`config.mk`:
```
export PLATFORM = asap7
export DESIGN_NAME = multicycle_control_flat
export DESIGN_NICKNAME = d
export VERILOG_FILES = /design/src/rtl/multicycle_control_if.sv /design/src/rtl/multicycle_control.sv /design/src/flat_wrapper.sv
export SDC_FILE = /design/constraint.sdc
export NUM_CORES = 1
export LEC_CHECK = 0
export BUFFER_PORTS_ARGS = -buffer_cell BUFx2_ASAP7_75t_R
export CORE_MARGIN = 1.5
export CORE_UTILIZATION = 31
export CORNER = BC
export CTS_CLUSTER_SIZE = 25
export DETAILED_ROUTE_END_ITERATION = 10
export HOLD_SLACK_MARGIN = 8.0
export PLACE_DENSITY = 0.61
export SLEW_MARGIN = 20
export SYNTH_ARGS = -nofsm -noshare
export SYNTH_HDL_FRONTEND = slang
export SYNTH_SLANG_ARGS = --single-unit
export TNS_END_PERCENT = 5
```
`constraint.sdc`:
```
# times in ps, capacitances in fF
create_clock -name clk -period 345 [get_ports clk]
set_input_delay 51.75 -clock clk [delete_from_list [all_inputs] [get_ports clk]]
set_output_delay 51.75 -clock clk [all_outputs]
set_load 5 [all_outputs]
```
`src/rtl/multicycle_control_if.sv`:
```
// rtl/multicycle_control_if.sv - control bundle between the multi-cycle FSM and the MIPS datapath
//
// Signals:
//   instruction  opcode field IR[31:26] (datapath -> control)
//   memReady     shared memory completes current access (datapath -> control)
//   pcWrite, pcWriteCond, iorD, memRead, memWrite, irWrite, memToReg,
//   regDst, RegWrite, ALUSrcA, ALUSrcB, ALUop, pcSource
//                datapath enables and mux selects (control -> datapath)
//   instrDone    last cycle of the current instruction
//   illegalOp    undefined opcode seen in DECODE
//   state        current FSM state code for debug
// Modports: master = control FSM, slave = datapath side.
interface multicycle_control_if;
    logic [5:0] instruction;
    logic       memReady;
    logic       pcWrite;
    logic       pcWriteCond;
    logic       iorD;
    logic       memRead;
    logic       memWrite;
    logic       irWrite;
    logic       memToReg;
    logic       regDst;
    logic       RegWrite;
    logic       ALUSrcA;
    logic [1:0] ALUSrcB;
    logic [1:0] ALUop;
    logic [1:0] pcSource;
    logic       instrDone;
    logic       illegalOp;
    logic [3:0] state;

    modport master (
        input  instruction, memReady,
        output pcWrite, pcWriteCond, iorD, memRead, memWrite, irWrite,
               memToReg, regDst, RegWrite, ALUSrcA, ALUSrcB, ALUop,
               pcSource, instrDone, illegalOp, state
    );

    modport slave (
        output instruction, memReady,
        input  pcWrite, pcWriteCond, iorD, memRead, memWrite, irWrite,
               memToReg, regDst, RegWrite, ALUSrcA, ALUSrcB, ALUop,
               pcSource, instrDone, illegalOp, state
    );
endinterface

```
`src/rtl/multicycle_control.sv`:
```
// rtl/multicycle_control.sv - Moore FSM sequencing the multi-cycle MIPS datapath
//
// Ports:
//   clk    rising-edge clock
//   rst_n  asynchronous active-low reset, forces FETCH
//   bus    multicycle_control_if.master: opcode and memReady in, every
//          datapath enable/select plus instrDone, illegalOp and state out
module multicycle_control #(
    parameter logic [5:0] OP_RTYPE = 6'b000000,
    parameter logic [5:0] OP_LW    = 6'b100011,
    parameter logic [5:0] OP_SW    = 6'b101011,
    parameter logic [5:0] OP_BEQ   = 6'b000100,
    parameter logic [5:0] OP_ADDI  = 6'b001000,
    parameter logic [5:0] OP_J     = 6'b000010
) (
    input  logic                        clk,
    input  logic                        rst_n,
    multicycle_control_if.master        bus
);

    typedef enum logic [3:0] {
        FETCH  = 4'd0,
        DECODE = 4'd1,
        MEMADR = 4'd2,
        MEMRD  = 4'd3,
        MEMWB  = 4'd4,
        MEMWR  = 4'd5,
        EXEC   = 4'd6,
        ALUWB  = 4'd7,
        BRANCH = 4'd8,
        ADDIEX = 4'd9,
        ADDIWB = 4'd10,
        JUMP   = 4'd11
    } state_t;

    state_t curState;
    state_t nextState;

    always_ff @(posedge clk or negedge rst_n) begin
        if (!rst_n) begin
            curState <= FETCH;
        end else begin
            curState <= nextState;
        end
    end

    assign bus.state = curState;

    always_comb begin
        nextState       = FETCH;
        bus.pcWrite     = 1'b0;
        bus.pcWriteCond = 1'b0;
        bus.iorD        = 1'b0;
        bus.memRead     = 1'b0;
        bus.memWrite    = 1'b0;
        bus.irWrite     = 1'b0;
        bus.memToReg    = 1'b0;
        bus.regDst      = 1'b0;
        bus.RegWrite    = 1'b0;
        bus.ALUSrcA     = 1'b0;
        bus.ALUSrcB     = 2'b00;
        bus.ALUop       = 2'b00;
        bus.pcSource    = 2'b00;
        bus.instrDone   = 1'b0;
        bus.illegalOp   = 1'b0;

        case (curState)
            FETCH: begin
                // PC+4 is computed every fetch cycle but only committed,
                // together with the IR load, in the cycle memory delivers.
                bus.memRead = 1'b1;
                bus.ALUSrcB = 2'b01;
                bus.irWrite = bus.memReady;
                bus.pcWrite = bus.memReady;
                nextState   = bus.memReady ? DECODE : FETCH;
            end
            DECODE: begin
                // ALUOut <= PC + (imm << 2): branch target precomputed here.
                bus.ALUSrcB = 2'b11;
                case (bus.instruction)
                    OP_LW, OP_SW: nextState = MEMADR;
                    OP_RTYPE:     nextState = EXEC;
                    OP_BEQ:       nextState = BRANCH;
                    OP_ADDI:      nextState = ADDIEX;
                    OP_J:         nextState = JUMP;
                    default: begin
                        bus.illegalOp = 1'b1;
                        bus.instrDone = 1'b1;
                        nextState     = FETCH;
                    end
                endcase
            end
            MEMADR: begin
                bus.ALUSrcA = 1'b1;
                bus.ALUSrcB = 2'b10;
                // Opcode is re-sampled here; anything not a load/store drops
                // back to FETCH rather than touching memory.
                if (bus.instruction == OP_LW) begin
                    nextState = MEMRD;
                end else if (bus.instruction == OP_SW) begin
                    nextState = MEMWR;
                end else begin
                    nextState = FETCH;
                end
            end
            MEMRD: begin
                bus.memRead = 1'b1;
                bus.iorD    = 1'b1;
                nextState   = bus.memReady ? MEMWB : MEMRD;
            end
            MEMWB: begin
                bus.memToReg  = 1'b1;
                bus.RegWrite  = 1'b1;
                bus.instrDone = 1'b1;
                nextState     = FETCH;
            end
            MEMWR: begin
                bus.memWrite  = 1'b1;
                bus.iorD      = 1'b1;
                bus.instrDone = bus.memReady;
                nextState     = bus.memReady ? FETCH : MEMWR;
            end
            EXEC: begin
                bus.ALUSrcA = 1'b1;
                bus.ALUop   = 2'b10;
                nextState   = ALUWB;
            end
            ALUWB: begin
                bus.regDst    = 1'b1;
                bus.RegWrite  = 1'b1;
                bus.instrDone = 1'b1;
                nextState     = FETCH;
            end
            BRANCH: begin
                bus.ALUSrcA     = 1'b1;
                bus.ALUop       = 2'b01;
                bus.pcWriteCond = 1'b1;
                bus.pcSource    = 2'b01;
                bus.instrDone   = 1'b1;
                nextState       = FETCH;
            end
            ADDIEX: begin
                bus.ALUSrcA = 1'b1;
                bus.ALUSrcB = 2'b10;
                nextState   = ADDIWB;
            end
            ADDIWB: begin
                bus.RegWrite  = 1'b1;
                bus.instrDone = 1'b1;
                nextState     = FETCH;
            end
            JUMP: begin
                bus.pcWrite   = 1'b1;
                bus.pcSource  = 2'b10;
                bus.instrDone = 1'b1;
                nextState     = FETCH;
            end
            default: begin
                // Codes 12-15: all outputs stay 0, recover to FETCH.
                nextState = FETCH;
            end
        endcase
    end

endmodule

```
`src/flat_wrapper.sv`:
```
// flat-port wrapper written by rule: the top's interface ports become plain ports
module multicycle_control_flat 
#(
    parameter logic [5:0] OP_RTYPE = 6'b000000,
    parameter logic [5:0] OP_LW    = 6'b100011,
    parameter logic [5:0] OP_SW    = 6'b101011,
    parameter logic [5:0] OP_BEQ   = 6'b000100,
    parameter logic [5:0] OP_ADDI  = 6'b001000,
    parameter logic [5:0] OP_J     = 6'b000010
)
  (clk, rst_n, bus_instruction, bus_memReady, bus_pcWrite, bus_pcWriteCond, bus_iorD, bus_memRead, bus_memWrite, bus_irWrite, bus_memToReg, bus_regDst, bus_RegWrite, bus_ALUSrcA, bus_ALUSrcB, bus_ALUop, bus_pcSource, bus_instrDone, bus_illegalOp, bus_state);
  multicycle_control_if bus_i ();
  input  logic clk;
  input  logic rst_n;
  input wire logic [$bits(bus_i.instruction)-1:0] bus_instruction;
  input wire logic [$bits(bus_i.memReady)-1:0] bus_memReady;
  output wire logic [$bits(bus_i.pcWrite)-1:0] bus_pcWrite;
  output wire logic [$bits(bus_i.pcWriteCond)-1:0] bus_pcWriteCond;
  output wire logic [$bits(bus_i.iorD)-1:0] bus_iorD;
  output wire logic [$bits(bus_i.memRead)-1:0] bus_memRead;
  output wire logic [$bits(bus_i.memWrite)-1:0] bus_memWrite;
  output wire logic [$bits(bus_i.irWrite)-1:0] bus_irWrite;
  output wire logic [$bits(bus_i.memToReg)-1:0] bus_memToReg;
  output wire logic [$bits(bus_i.regDst)-1:0] bus_regDst;
  output wire logic [$bits(bus_i.RegWrite)-1:0] bus_RegWrite;
  output wire logic [$bits(bus_i.ALUSrcA)-1:0] bus_ALUSrcA;
  output wire logic [$bits(bus_i.ALUSrcB)-1:0] bus_ALUSrcB;
  output wire logic [$bits(bus_i.ALUop)-1:0] bus_ALUop;
  output wire logic [$bits(bus_i.pcSource)-1:0] bus_pcSource;
  output wire logic [$bits(bus_i.instrDone)-1:0] bus_instrDone;
  output wire logic [$bits(bus_i.illegalOp)-1:0] bus_illegalOp;
  output wire logic [$bits(bus_i.state)-1:0] bus_state;
  assign bus_i.instruction = bus_instruction;
  assign bus_i.memReady = bus_memReady;
  assign bus_pcWrite = bus_i.pcWrite;
  assign bus_pcWriteCond = bus_i.pcWriteCond;
  assign bus_iorD = bus_i.iorD;
  assign bus_memRead = bus_i.memRead;
  assign bus_memWrite = bus_i.memWrite;
  assign bus_irWrite = bus_i.irWrite;
  assign bus_memToReg = bus_i.memToReg;
  assign bus_regDst = bus_i.regDst;
  assign bus_RegWrite = bus_i.RegWrite;
  assign bus_ALUSrcA = bus_i.ALUSrcA;
  assign bus_ALUSrcB = bus_i.ALUSrcB;
  assign bus_ALUop = bus_i.ALUop;
  assign bus_pcSource = bus_i.pcSource;
  assign bus_instrDone = bus_i.instrDone;
  assign bus_illegalOp = bus_i.illegalOp;
  assign bus_state = bus_i.state;
  multicycle_control #(.OP_RTYPE(OP_RTYPE), .OP_LW(OP_LW), .OP_SW(OP_SW), .OP_BEQ(OP_BEQ), .OP_ADDI(OP_ADDI), .OP_J(OP_J)) u_core (.clk(clk), .rst_n(rst_n), .bus(bus_i));
endmodule
```
==> results.txt, run 1 <==
----------------------------------------------------
[Route]
  Routed wire length ... 222 microns
  ANT nets after route ... 0
  M3 layer wire length in the routed design ... 108 microns
  Wire per inst ... 1.57 microns
  Detailed Routing Iterations Pass 1 ... 2
  Highest metal used ... M5
  Number of vias after detailed routing ... 824
  Routed M2 length ... 83 microns
  Number of DRC markers in iteration 0 ... 43
  M4 WL ... 18 microns
  Via density ... 5.84
  Number of remaining DRC errors ... 0

[Timing]
  Worst slew pin tran ... 79.3 ps
  Ratio of final minimum period to clock period ... 72.2%
  Final setup violation count ... 0
  Final Slew Violations ... 0
  Worst relative slew slack ... 75.2%
  Final hold violation count ... 0
  Unrepaired setup endpoints after global routing ... no
  Minimum period implied by the final worst setup slack ... 249 ps
  Total Negative Setup Slacks ... 0 ps
  Achievable frequency ... 4.02 GHz
  Largest clock skew in the final design ... 0.666 ps

[Synthesis]
  Cell types with the highest counts after synthesis ... INVx1_ASAP7_75t_R (10), AND2x2_ASAP7_75t_R (8), AO21x1_ASAP7_75t_R (8)
  Async S/R FF share, synth ... 100%
  Yosys top cell by area ... DFFASRHQNx1_ASAP7_75t_R
  Count of mapped cells out of synthesis ... 76
  Count of unique library cells instantiated by Yosys ... 25
  Leading register cell type out of synthesis ... DFFASRHQNx1_ASAP7_75t_R
  Share of the yosys chip area belonging to registers ... 18.7%
  Flip-flop and latch count after synthesis ... 4
  Count of yosys warnings during synthesis ... 1
  Area of the mapped netlist ... 8.12 sq um
  Share of the synthesized area in the top cell type ... 18.7%
  Post-Synthesis Mean Instance Area ... 0.107 sq um
  Most numerous cell in the Yosys netlist ... INVx1_ASAP7_75t_R
  Leading cell types by total area after synthesis ... DFFASRHQNx1_ASAP7_75t_R (19%), AND2x2_ASAP7_75t_R (8.6%), AO21x1_ASAP7_75t_R (8.6%)

[Clocking]
  Count of clock tree sinks ... 4
  CTS clk-pin slew, worst paths ... 7 ps
  Number of buffers added by the clock tree synthesis step ... 3
  H-tree depth ... 1
  Post-CTS resize count ... 0
  Number of buffers inserted by post-CTS setup repair ... 0
  TritonCTS clock tree ... done
  Clock Latency Late Sink ... 25 ps
  CTS Root Cell ... BUFx2_ASAP7_75t_R
  Maximum buffer depth of the clock tree ... 2
  Post-CTS Hold Fix Bufs ... 0

[Setup path]
  Startpoint-to-endpoint class of the critical path ... reg2out
  Type of destination of the critical path ... primary output
  Register-to-register setup slack ... 156 ps
  Required time of the critical path ... 293 ps
  Signal arrival time at the worst endpoint ... 197 ps
  Largest fanout on the critical path ... 11
  Kind of start point of the critical path ... flip-flop

[Power and ir drop]
  Peak VDD IR ... 2.05 mV
  P_leak ... 6.80 nW
  Total power divided by cell area ... 6880 nW/um^2
  Design Power ... 0.0755 mW

[Floorplanning]
  Die boundary width ... 8.12 microns
  Count of pins on the block boundary ... 31
  Row cnt ... 18
  Starting density of the core ... 32.9%
  Die area ... 65.9 sq um
  Chip Height ... 8.12 microns
  Standard cell core area ... 24.7 sq um

[Place]
  Routability congestion estimate from global placement ... 0.489
  Number of buffer cells added on primary ports ... 30
  Detail Placement HPWL ... 188 microns

[Global route]
  First-pass GRT wire length ... 349 microns
  All-Layer GR Usage ... 4.04%
  Pin count of the biggest net entering global routing ... 13
  Aggregate global routing overflow ... 0
  Vias in the first global route ... 778

[Outcome]
  Run status ... complete, no violations

[Final layout]
  Total number of nets in the final design ... 116
  Fraction of layout cells with a size suffix above 1 ... 46.7%
  Number of fillers in the final layout ... 155
  Layout overhead on the synthesized area ... 35.2%
  Number of antenna repair diodes ... 0
  Max reg flops ... 4

[Flow run]
  Max_cap viols ... 0

[Hold path]
  Hold Crit Class ... in2async

----------------------------------------------------
==> metal layers <==
layer / up-vias / global-route usage, %
M7: - / 0
M6: 0 / 0
M5: 0 / 2.38
M4: 20 / 1.05
M3: 56 / 7.83
M2: 428 / 8.47
M1: 320 / -
==> report_power, final <==
group	switching [mW]	total [mW]	internal, mW
sequential	0.00313	0.0154	0.0122
clock	0.00648	0.0179	0.0114
combinational	0.0246	0.0423	0.0176
total	0.0342	0.0755	0.0413
==> cells in the final DEF, fill, tap and decap left out, drive strengths merged <==
cell type	Yosys	routed
BUF	7	33
AND2	8	8
DFFASRHQN	4	4
AO221	1	1
AND4	4	4
OA21	1	1
OR2	2	2
TIEHI	1	4
AOI21	1	1
AND3	8	8
NOR3	1	1
AO21	8	8
OAI21	3	3
NAND2	2	2
AO32	3	3
NOR2	2	2
XNOR2	1	1
OR4	4	4
OR3	1	1
XOR2	1	1
AND5	2	2
INV	11	11
==> through the flow <==
stage / setup slack, ps / cell area (sq um) / utilization (%) / cells / hold slack [ps]
2_1_floorplan: 121 / 8.25 / - / 79 / 34.8
3_5_place_dp: 123 / 10.8 / 43.6 / 138 / 49.3
3_3_place_gp: 124 / 10.8 / 43.6 / 138 / 49.0
5_1_grt: 90.7 / 11.0 / 44.5 / 141 / 20.8
6_report: 96.0 / 11.0 / 44.5 / 141 / 21.1
4_1_cts: 95.6 / 11.0 / 44.5 / 141 / 20.9
==> area by class of cell <==
| class | count | area (sq um) | share of cell area [%] |
|---|---|---|---|
| Clock buffer | 3 | 0.219 | 1.99 |
| Inverter | 11 | 0.496 | 4.52 |
| Tie cell | 4 | 0.175 | 1.59 |
| Tap cell | 36 | 1.05 | 9.56 |
| Sequential cell | 4 | 1.52 | 13.8 |
| Timing Repair Buffer | 30 | 2.19 | 19.9 |
| Multi-Input combinational cell | 53 | 5.34 | 48.6 |
==> path summary, 6_finish.rpt <==
path,start,cells past startpoint,to
min in group clk,bus_instruction[2],4,u_core.bus.state[3]$_DFF_PN0_
hold reg to reg,u_core.bus.state[3]$_DFF_PN0_,2,u_core.bus.state[3]$_DFF_PN0_
hold / removal,rst_n,1,u_core.bus.state[3]$_DFF_PN0_
max in group asynchronous,rst_n,1,u_core.bus.state[0]$_DFF_PN0_
setup reg to reg,u_core.bus.state[0]$_DFF_PN0_,4,u_core.bus.state[1]$_DFF_PN0_
setup / recovery,u_core.bus.state[0]$_DFF_PN0_,5,bus_ALUSrcB[1]
==> worst max-delay path: stages, from the launching register on <==
cell	delay, ps
DFFASRHQNx1_ASAP7_75t_R	63
INVx1_ASAP7_75t_R	31
AND2x2_ASAP7_75t_R	28
AO21x1_ASAP7_75t_R	17
AND2x2_ASAP7_75t_R	14
BUFx2_ASAP7_75t_R	19
==> cell families after synthesis <==
family,after synthesis,synth area share (%)
compound gates,17,21.7
xor+xnor,2,3.95
buf+inv,18,15.1
flops,4,18.7
other cells,1,0.539
simple gates,34,40.0
No activity file was read; power rests on OpenSTA's default activity.
==> run 2: changes to the inputs <==
ABC_AREA = 1   (was unset)
CORE_ASPECT_RATIO = 2   (was unset)
PLACE_DENSITY = 0.59   (was 0.61)
clock period = 230 ps   (was 345 ps; I/O delays follow)
==> results.txt, run 2 <==
----------------------------------------------------
[Setup path]
  Worst path buffer plus inverter count ... 2
  Kind of start point of the critical path ... flip-flop
  Register-to-register setup slack ... 66 ps
  Family with the most delay on the worst path ... simple AND/OR/NAND/NOR gates
  Critical Path Max Stage Delay ... 55 ps
  Startpoint-to-endpoint class of the critical path ... reg2out
  Type of destination of the critical path ... primary output
  Ordered list of cells on the worst path ... INVx5, NAND2x2, NOR2x2, NAND2x1, NAND2x1, NOR2x2, OAI21x1, BUFx2
  Largest fanout on the critical path ... 4
  Crit path max-delay cell type ... DFFASRHQNx1_ASAP7_75t_R
  Required time of the critical path ... 196 ps
  Signal arrival time at the worst endpoint ... 186 ps

[Route]
  Number of remaining DRC errors ... 0
  Number of vias after detailed routing ... 860
  Routed M2 length ... 61 microns
  Wire per inst ... 1.26 microns
  ANT nets after route ... 0
  Via density ... 4.46
  Routed wire length ... 244 microns
  M3 layer wire length in the routed design ... 154 microns
  M4 WL ... 10 microns
  Detailed Routing Iterations Pass 1 ... 2
  Number of DRC markers in iteration 0 ... 1

[Power and ir drop]
  Internal ... 0.0656 mW
  Net Sw Power ... 0.0643 mW
  Combinational power share ... 63.7%
  Total power divided by cell area ... 8640 nW/um^2
  P_leak ... 9.60 nW
  Switching Fraction ... 49.5%
  Peak VDD IR ... 2.48 mV
  Power share of the clock group ... 21.3%
  Register share of total power ... 15.0%
  Design Power ... 0.130 mW

[Place]
  Number of buffer cells added on primary ports ... 30
  Placed inst area ... 14.1 sq um
  Routability congestion estimate from global placement ... 0.495
  Detail Placement HPWL ... 226 microns

[Synthesis]
  Count of mapped cells out of synthesis ... 94
  Count of yosys warnings during synthesis ... 1
  Count of unique library cells instantiated by Yosys ... 24
  Share of the yosys chip area belonging to registers ... 14.9%
  Cell types with the highest counts after synthesis ... NAND2x1_ASAP7_75t_R (15), NOR2x1_ASAP7_75t_R (13), INVx1_ASAP7_75t_R (10)
  Compound-Gate Fraction of Synth Area ... 14.5%
  Xor/xnor cell area share of the yosys netlist ... 0%
  Async S/R FF share, synth ... 100%
  Area of the mapped netlist ... 10.2 sq um
  Leading cell types by total area after synthesis ... DFFASRHQNx1_ASAP7_75t_R (15%), NAND2x1_ASAP7_75t_R (13%), NOR2x2_ASAP7_75t_R (11%)
  Leading register cell type out of synthesis ... DFFASRHQNx1_ASAP7_75t_R
  Largest family of logic cells by synthesized area ... simple AND/OR/NAND/NOR gates
  Most numerous cell in the Yosys netlist ... NAND2x1_ASAP7_75t_R
  Simple-gate share of the synthesized area ... 59.9%
  Adder-cell share of the synthesized area ... 0%
  Flip-flop and latch count after synthesis ... 4
  Post-Synthesis Mean Instance Area ... 0.108 sq um
  Yosys top cell by area ... DFFASRHQNx1_ASAP7_75t_R
  Share of the synthesized area in the top cell type ... 14.9%

[Clocking]
  TritonCTS clock tree ... done
  Maximum buffer depth of the clock tree ... 2
  CTS clk-pin slew, worst paths ... 7 ps
  Number of buffers added by the clock tree synthesis step ... 3
  CTS Root Cell ... BUFx2_ASAP7_75t_R
  H-tree depth ... 1
  Post-CTS resize count ... 0
  Clock Latency Late Sink ... 25 ps
  Count of clock tree sinks ... 4

[Timing]
  Final Slew Violations ... 0
  Final setup violation count ... 0
  Achievable frequency ... 4.53 GHz
  Worst slew pin tran ... 44.5 ps
  Minimum period implied by the final worst setup slack ... 221 ps
  Worst relative slew slack ... 86.1%
  Total Negative Setup Slacks ... 0 ps
  Unrepaired setup endpoints after global routing ... no
  Largest clock skew in the final design ... 1.04 ps
  Final hold violation count ... 0
  Ratio of final minimum period to clock period ... 96.0%

[Floorplanning]
  Standard cell core area ... 31.3 sq um
  Starting density of the core ... 32.5%
  Die area ... 78.3 sq um
  Count of pins on the block boundary ... 31
  Die boundary width ... 7.05 microns
  Chip Height ... 11.1 microns
  Row cnt ... 29

[Final layout]
  Total non-filler cell area in the finished layout ... 15.0 sq um
  Max reg flops ... 4
  Leading cell type in the layout, fill and taps excluded ... BUFx2_ASAP7_75t_R
  Fraction of layout cells with a size suffix above 1 ... 48.1%
  Total number of nets in the final design ... 146
  Highest-count cells in the layout ignoring fill and taps ... BUFx2_ASAP7_75t_R (34), NAND2x1_ASAP7_75t_R (15), NOR2x1_ASAP7_75t_R (13), INVx1_ASAP7_75t_R (10), NOR2x2_ASAP7_75t_R (8)
  Number of antenna repair diodes ... 0
  Layout overhead on the synthesized area ... 47.7%

[Flow run]
  Max_cap viols ... 0

[Global route]
  M4 usage in global routing ... 0.747%
  First-pass GRT wire length ... 395 microns
  GR Layer Usage M3 ... 10.5%
  Aggregate global routing overflow ... 0
  Pin count of the biggest net entering global routing ... 8
  M2 Usage GRT ... 5.22%
  Layer with the highest usage after global routing ... M3
  Vias in the first global route ... 924
  All-Layer GR Usage ... 4.02%

[Outcome]
  Run status ... complete, no violations

[Hold path]
  Hold Crit Class ... in2async

----------------------------------------------------
## run 2: cell types whose count changed in the layout (fill, tap and decap cells not counted), moves of 3 or more
cell	before	now
NAND3x1_ASAP7_75t_R	0	3
OR4x1_ASAP7_75t_R	4	1
BUFx3_ASAP7_75t_R	0	4
AO32x1_ASAP7_75t_R	3	0
NAND2x1_ASAP7_75t_R	2	15
AND2x2_ASAP7_75t_R	8	4
AO21x1_ASAP7_75t_R	8	5
NOR2x2_ASAP7_75t_R	0	8
BUFx6f_ASAP7_75t_R	0	3
AND4x1_ASAP7_75t_R	4	0
NAND2x2_ASAP7_75t_R	0	4
NOR2x1_ASAP7_75t_R	2	13
## run 2: routing by layer
| layer | up-vias | part of all wire (%) |
|---|---|---|
| M1 | 369 | - |
| M5 | 0 | 7.4 |
| M4 | 23 | 4.1 |
| M7 | - | 0 |
| M2 | 430 | 25 |
| M6 | 0 | 0 |
| M3 | 38 | 63 |
## run 2: cell type report
class                      count  area, sq um
multi-input combinational     71         7.57
tie                            4        0.175
sequential                     4         1.52
clock buffer                   3        0.219
timing repair buffer          38         3.05
inverter                      15        0.816
tap                           58         1.69
fill                         195         16.3
## run 2: stage by stage
| step | util (%) | std cells | setup WS, ps | hold WS, ps |
|---|---|---|---|---|
| floorplan | - | 97 | 28.7 | 17.6 |
| global placement | 45.2 | 184 | 25.5 | 31.8 |
| detailed placement | 45.2 | 184 | 23.2 | 31.5 |
| CTS | 47.3 | 191 | 1.57 | 14.2 |
| global route | 48.0 | 193 | 1.23 | 13.6 |
| finish | 48.0 | 193 | 9.25 | 14.4 |
## run 2: cell families after synthesis
group	Yosys count
compound gates	14
flops	4
simple gates	57
buf+inv	18
other cells	1
## run 2: timing repair
item,in CTS,in global routing
hold buffers,1,0
setup endpoints to repair,2,2
hold endpoints to repair,4,0
setup buffers,3,2
## run 2: path summary, 6_finish.rpt
| check | start | to | cells after the start |
|---|---|---|---|
| setup / recovery | u_core.bus.state[2]$_DFF_PN0_ | bus_instrDone | 8 |
| setup reg to reg | u_core.bus.state[2]$_DFF_PN0_ | u_core.bus.state[2]$_DFF_PN0_ | 5 |
| hold reg to reg | u_core.bus.state[1]$_DFF_PN0_ | u_core.bus.state[1]$_DFF_PN0_ | 6 |
| hold / removal | rst_n | u_core.bus.state[1]$_DFF_PN0_ | 2 |
| min in group clk | bus_memReady | u_core.bus.state[0]$_DFF_PN0_ | 4 |
| max in group asynchronous | rst_n | u_core.bus.state[3]$_DFF_PN0_ | 2 |
## run 2: power by group through the flow
stage / Sequential, mW / Clock [mW] / Combinational (mW)
2_1_floorplan: 0.0228 / 0 / 0.0539
3_3_place_gp: 0.0230 / 0 / 0.0741
3_5_place_dp: 0.0231 / 0 / 0.0742
4_1_cts: 0.0199 / 0.0279 / 0.0825
5_1_grt: 0.0196 / 0.0300 / 0.0862
6_report: 0.0195 / 0.0277 / 0.0827
==> run 3: changes to the inputs <==
CTS_BUF_LIST = BUFx16f_ASAP7_75t_R   (was unset)
==> results.txt, run 3 (same netlist as run 2, synthesis figures left out) <==
----------------------------------------------------
[Outcome]
  Run status ... complete, no violations

[Setup path]
  Register-to-register setup slack ... 66 ps
  Launch point of the worst reg-to-reg path ... u_core.bus.state[2]$_DFF_PN0_
  Worst reg-to-reg path cell count ... 5
  Crit path max-delay cell type ... DFFASRHQNx1_ASAP7_75t_R
  Startpoint-to-endpoint class of the critical path ... reg2out
  Required time of the critical path ... 196 ps
  Ordered list of cells on the worst path ... INVx5, NAND2x2, NOR2x2, NAND2x1, NAND2x1, NOR2x2, OAI21x1, BUFx2
  Worst reg2reg endpoint ... u_core.bus.state[2]$_DFF_PN0_
  Largest fanout on the critical path ... 4
  Signal arrival time at the worst endpoint ... 186 ps
  Kind of start point of the critical path ... flip-flop
  Critical Path Max Stage Delay ... 55 ps
  Type of destination of the critical path ... primary output

[Floorplanning]
  Row cnt ... 29
  Die boundary width ... 7.05 microns
  Starting density of the core ... 32.5%
  Count of pins on the block boundary ... 31
  Die area ... 78.3 sq um
  Standard cell core area ... 31.3 sq um
  Chip Height ... 11.1 microns

[Power and ir drop]
  Peak VDD IR ... 8.52 mV
  Internal ... 0.167 mW
  Register share of total power ... 8.1%
  Combinational power share ... 34.3%
  Switching Fraction ... 30.8%
  Total power divided by cell area ... 15,300 nW/um^2
  P_leak ... 10.4 nW
  Power share of the clock group ... 57.6%
  Net Sw Power ... 0.0744 mW

[Final layout]
  Leading cell type in the layout, fill and taps excluded ... BUFx2_ASAP7_75t_R
  Fraction of layout cells with a size suffix above 1 ... 48.1%
  Total number of nets in the final design ... 146
  Layout overhead on the synthesized area ... 55.0%
  Max reg flops ... 4
  Number of antenna repair diodes ... 0
  Number of fillers in the final layout ... 191
  Final cell count without fillers ... 193
  Highest-count cells in the layout ignoring fill and taps ... BUFx2_ASAP7_75t_R (31), NAND2x1_ASAP7_75t_R (15), NOR2x1_ASAP7_75t_R (13), INVx1_ASAP7_75t_R (10), NOR2x2_ASAP7_75t_R (8)

[Route]
  Routed wire length ... 239 microns
  Via density ... 4.42
  Number of vias after detailed routing ... 854
  Number of DRC markers in iteration 0 ... 4
  Detailed Routing Iterations Pass 1 ... 2
  Wire per inst ... 1.24 microns
  ANT nets after route ... 0
  Number of remaining DRC errors ... 0

[Timing]
  Achievable frequency ... 4.53 GHz
  Unrepaired setup endpoints after global routing ... no
  Worst relative slew slack ... 86.2%
  Worst slew pin tran ... 44.3 ps
  Final setup violation count ... 0
  Fin Hold WS ... 14.9 ps
  Final hold violation count ... 0
  Largest clock skew in the final design ... 0.683 ps
  Final Slew Violations ... 0
  Total Negative Setup Slacks ... 0 ps
  Ratio of final minimum period to clock period ... 96.0%
  Minimum period implied by the final worst setup slack ... 221 ps

[Place]
  Detail Placement HPWL ... 226 microns
  Number of buffer cells added on primary ports ... 30
  Routability congestion estimate from global placement ... 0.495
  Dpl cells ... 184

[Clocking]
  TritonCTS clock tree ... done
  CTS Root Cell ... BUFx16f_ASAP7_75t_R
  Number of buffers added by the clock tree synthesis step ... 3
  CTS clk-pin slew, worst paths ... 5 ps
  Clock Latency Late Sink ... 26 ps
  Count of clock tree sinks ... 4
  Maximum buffer depth of the clock tree ... 2
  H-tree depth ... 1

[Flow run]
  Max_cap viols ... 0

[Global route]
  Pin count of the biggest net entering global routing ... 8
  First-pass GRT wire length ... 391 microns
  All-Layer GR Usage ... 3.88%
  Aggregate global routing overflow ... 0
  Vias in the first global route ... 917

[Hold path]
  Hold Crit Class ... in2async

----------------------------------------------------
[run 3: changes by cell type in the layout (fill, tap and decap cells not counted)]
cell / before / now
BUFx2_ASAP7_75t_R: 34 / 31
BUFx16f_ASAP7_75t_R: 0 / 3
[run 3: worst max-delay path, delay by kind of cell, from the launching register on]
family                 cells  cell delay, ps
AND/OR/NAND/NOR            5              65
AO/OA/AOI/OAI              1               7
buffers and inverters      2              30
flip-flops                 1              55
[run 3: layout make-up]
class	instances	area [sq um]	share of cell area, %
clock buffers	3	0.962	6.10
inverters	15	0.816	5.18
multi-input cells	71	7.57	48.0
flip-flops and latches	4	1.52	9.61
well taps	58	1.69	10.7
tie cells	4	0.175	1.11
repair buffers	38	3.05	19.3
[run 3: per-layer routing]
metal	wire length [microns]	GRT usage [%]	part of all wire, %	up-vias
M4	11	0.907	4.6	20
M2	61	5.22	26	426
M1	-	-	-	369
M5	15	1.98	6.3	0
M6	0	0	0	0
M7	0	0	0	-
M3	150	10.2	63	39
[run 3: metrics by stage]
step | cell area [sq um] | power (mW) | utilization (%) | worst slack (ps)
4_1_cts | 15.5 | 0.242 | 49.7 | 1.75
2_1_floorplan | 10.3 | 0.0767 | - | 28.7
3_3_place_gp | 14.1 | 0.0971 | 45.2 | 25.5
3_5_place_dp | 14.1 | 0.0973 | 45.2 | 23.2
6_report | 15.8 | 0.241 | 50.4 | 9.22
5_1_grt | 15.8 | 0.247 | 50.4 | 2.58
[run 3: power groups by stage]
stage | Clock, mW | Sequential [mW] | Combinational [mW]
3_3_place_gp | 0 | 0.0230 | 0.0741
6_report | 0.139 | 0.0195 | 0.0827
4_1_cts | 0.140 | 0.0199 | 0.0825
2_1_floorplan | 0 | 0.0228 | 0.0539
3_5_place_dp | 0 | 0.0231 | 0.0742
5_1_grt | 0.141 | 0.0197 | 0.0860
[run 3: timing repair]
action                                 in CTS  in global routing
endpoints found under the hold margin       4                  0
hold buffers                                1                  0
setup buffers                               3                  2
resized for setup                           0                  0
setup endpoints to repair                   2                  2
pin swaps                                   0                  0
[run 3: worst max-delay path by stage]
stage               slack (ps)                           from            end  cells past startpoint
global placement            26  u_core.bus.state[1]$_DFF_PN0_    bus_ALUSrcA                      5
finish                       9  u_core.bus.state[2]$_DFF_PN0_  bus_instrDone                      8
CTS                          2  u_core.bus.state[3]$_DFF_PN0_  bus_instrDone                      7
detailed placement          23  u_core.bus.state[1]$_DFF_PN0_    bus_ALUSrcA                      5
global route                 3  u_core.bus.state[2]$_DFF_PN0_  bus_instrDone                      8
floorplan                   29  u_core.bus.state[1]$_DFF_PN0_    bus_ALUSrcA                      4
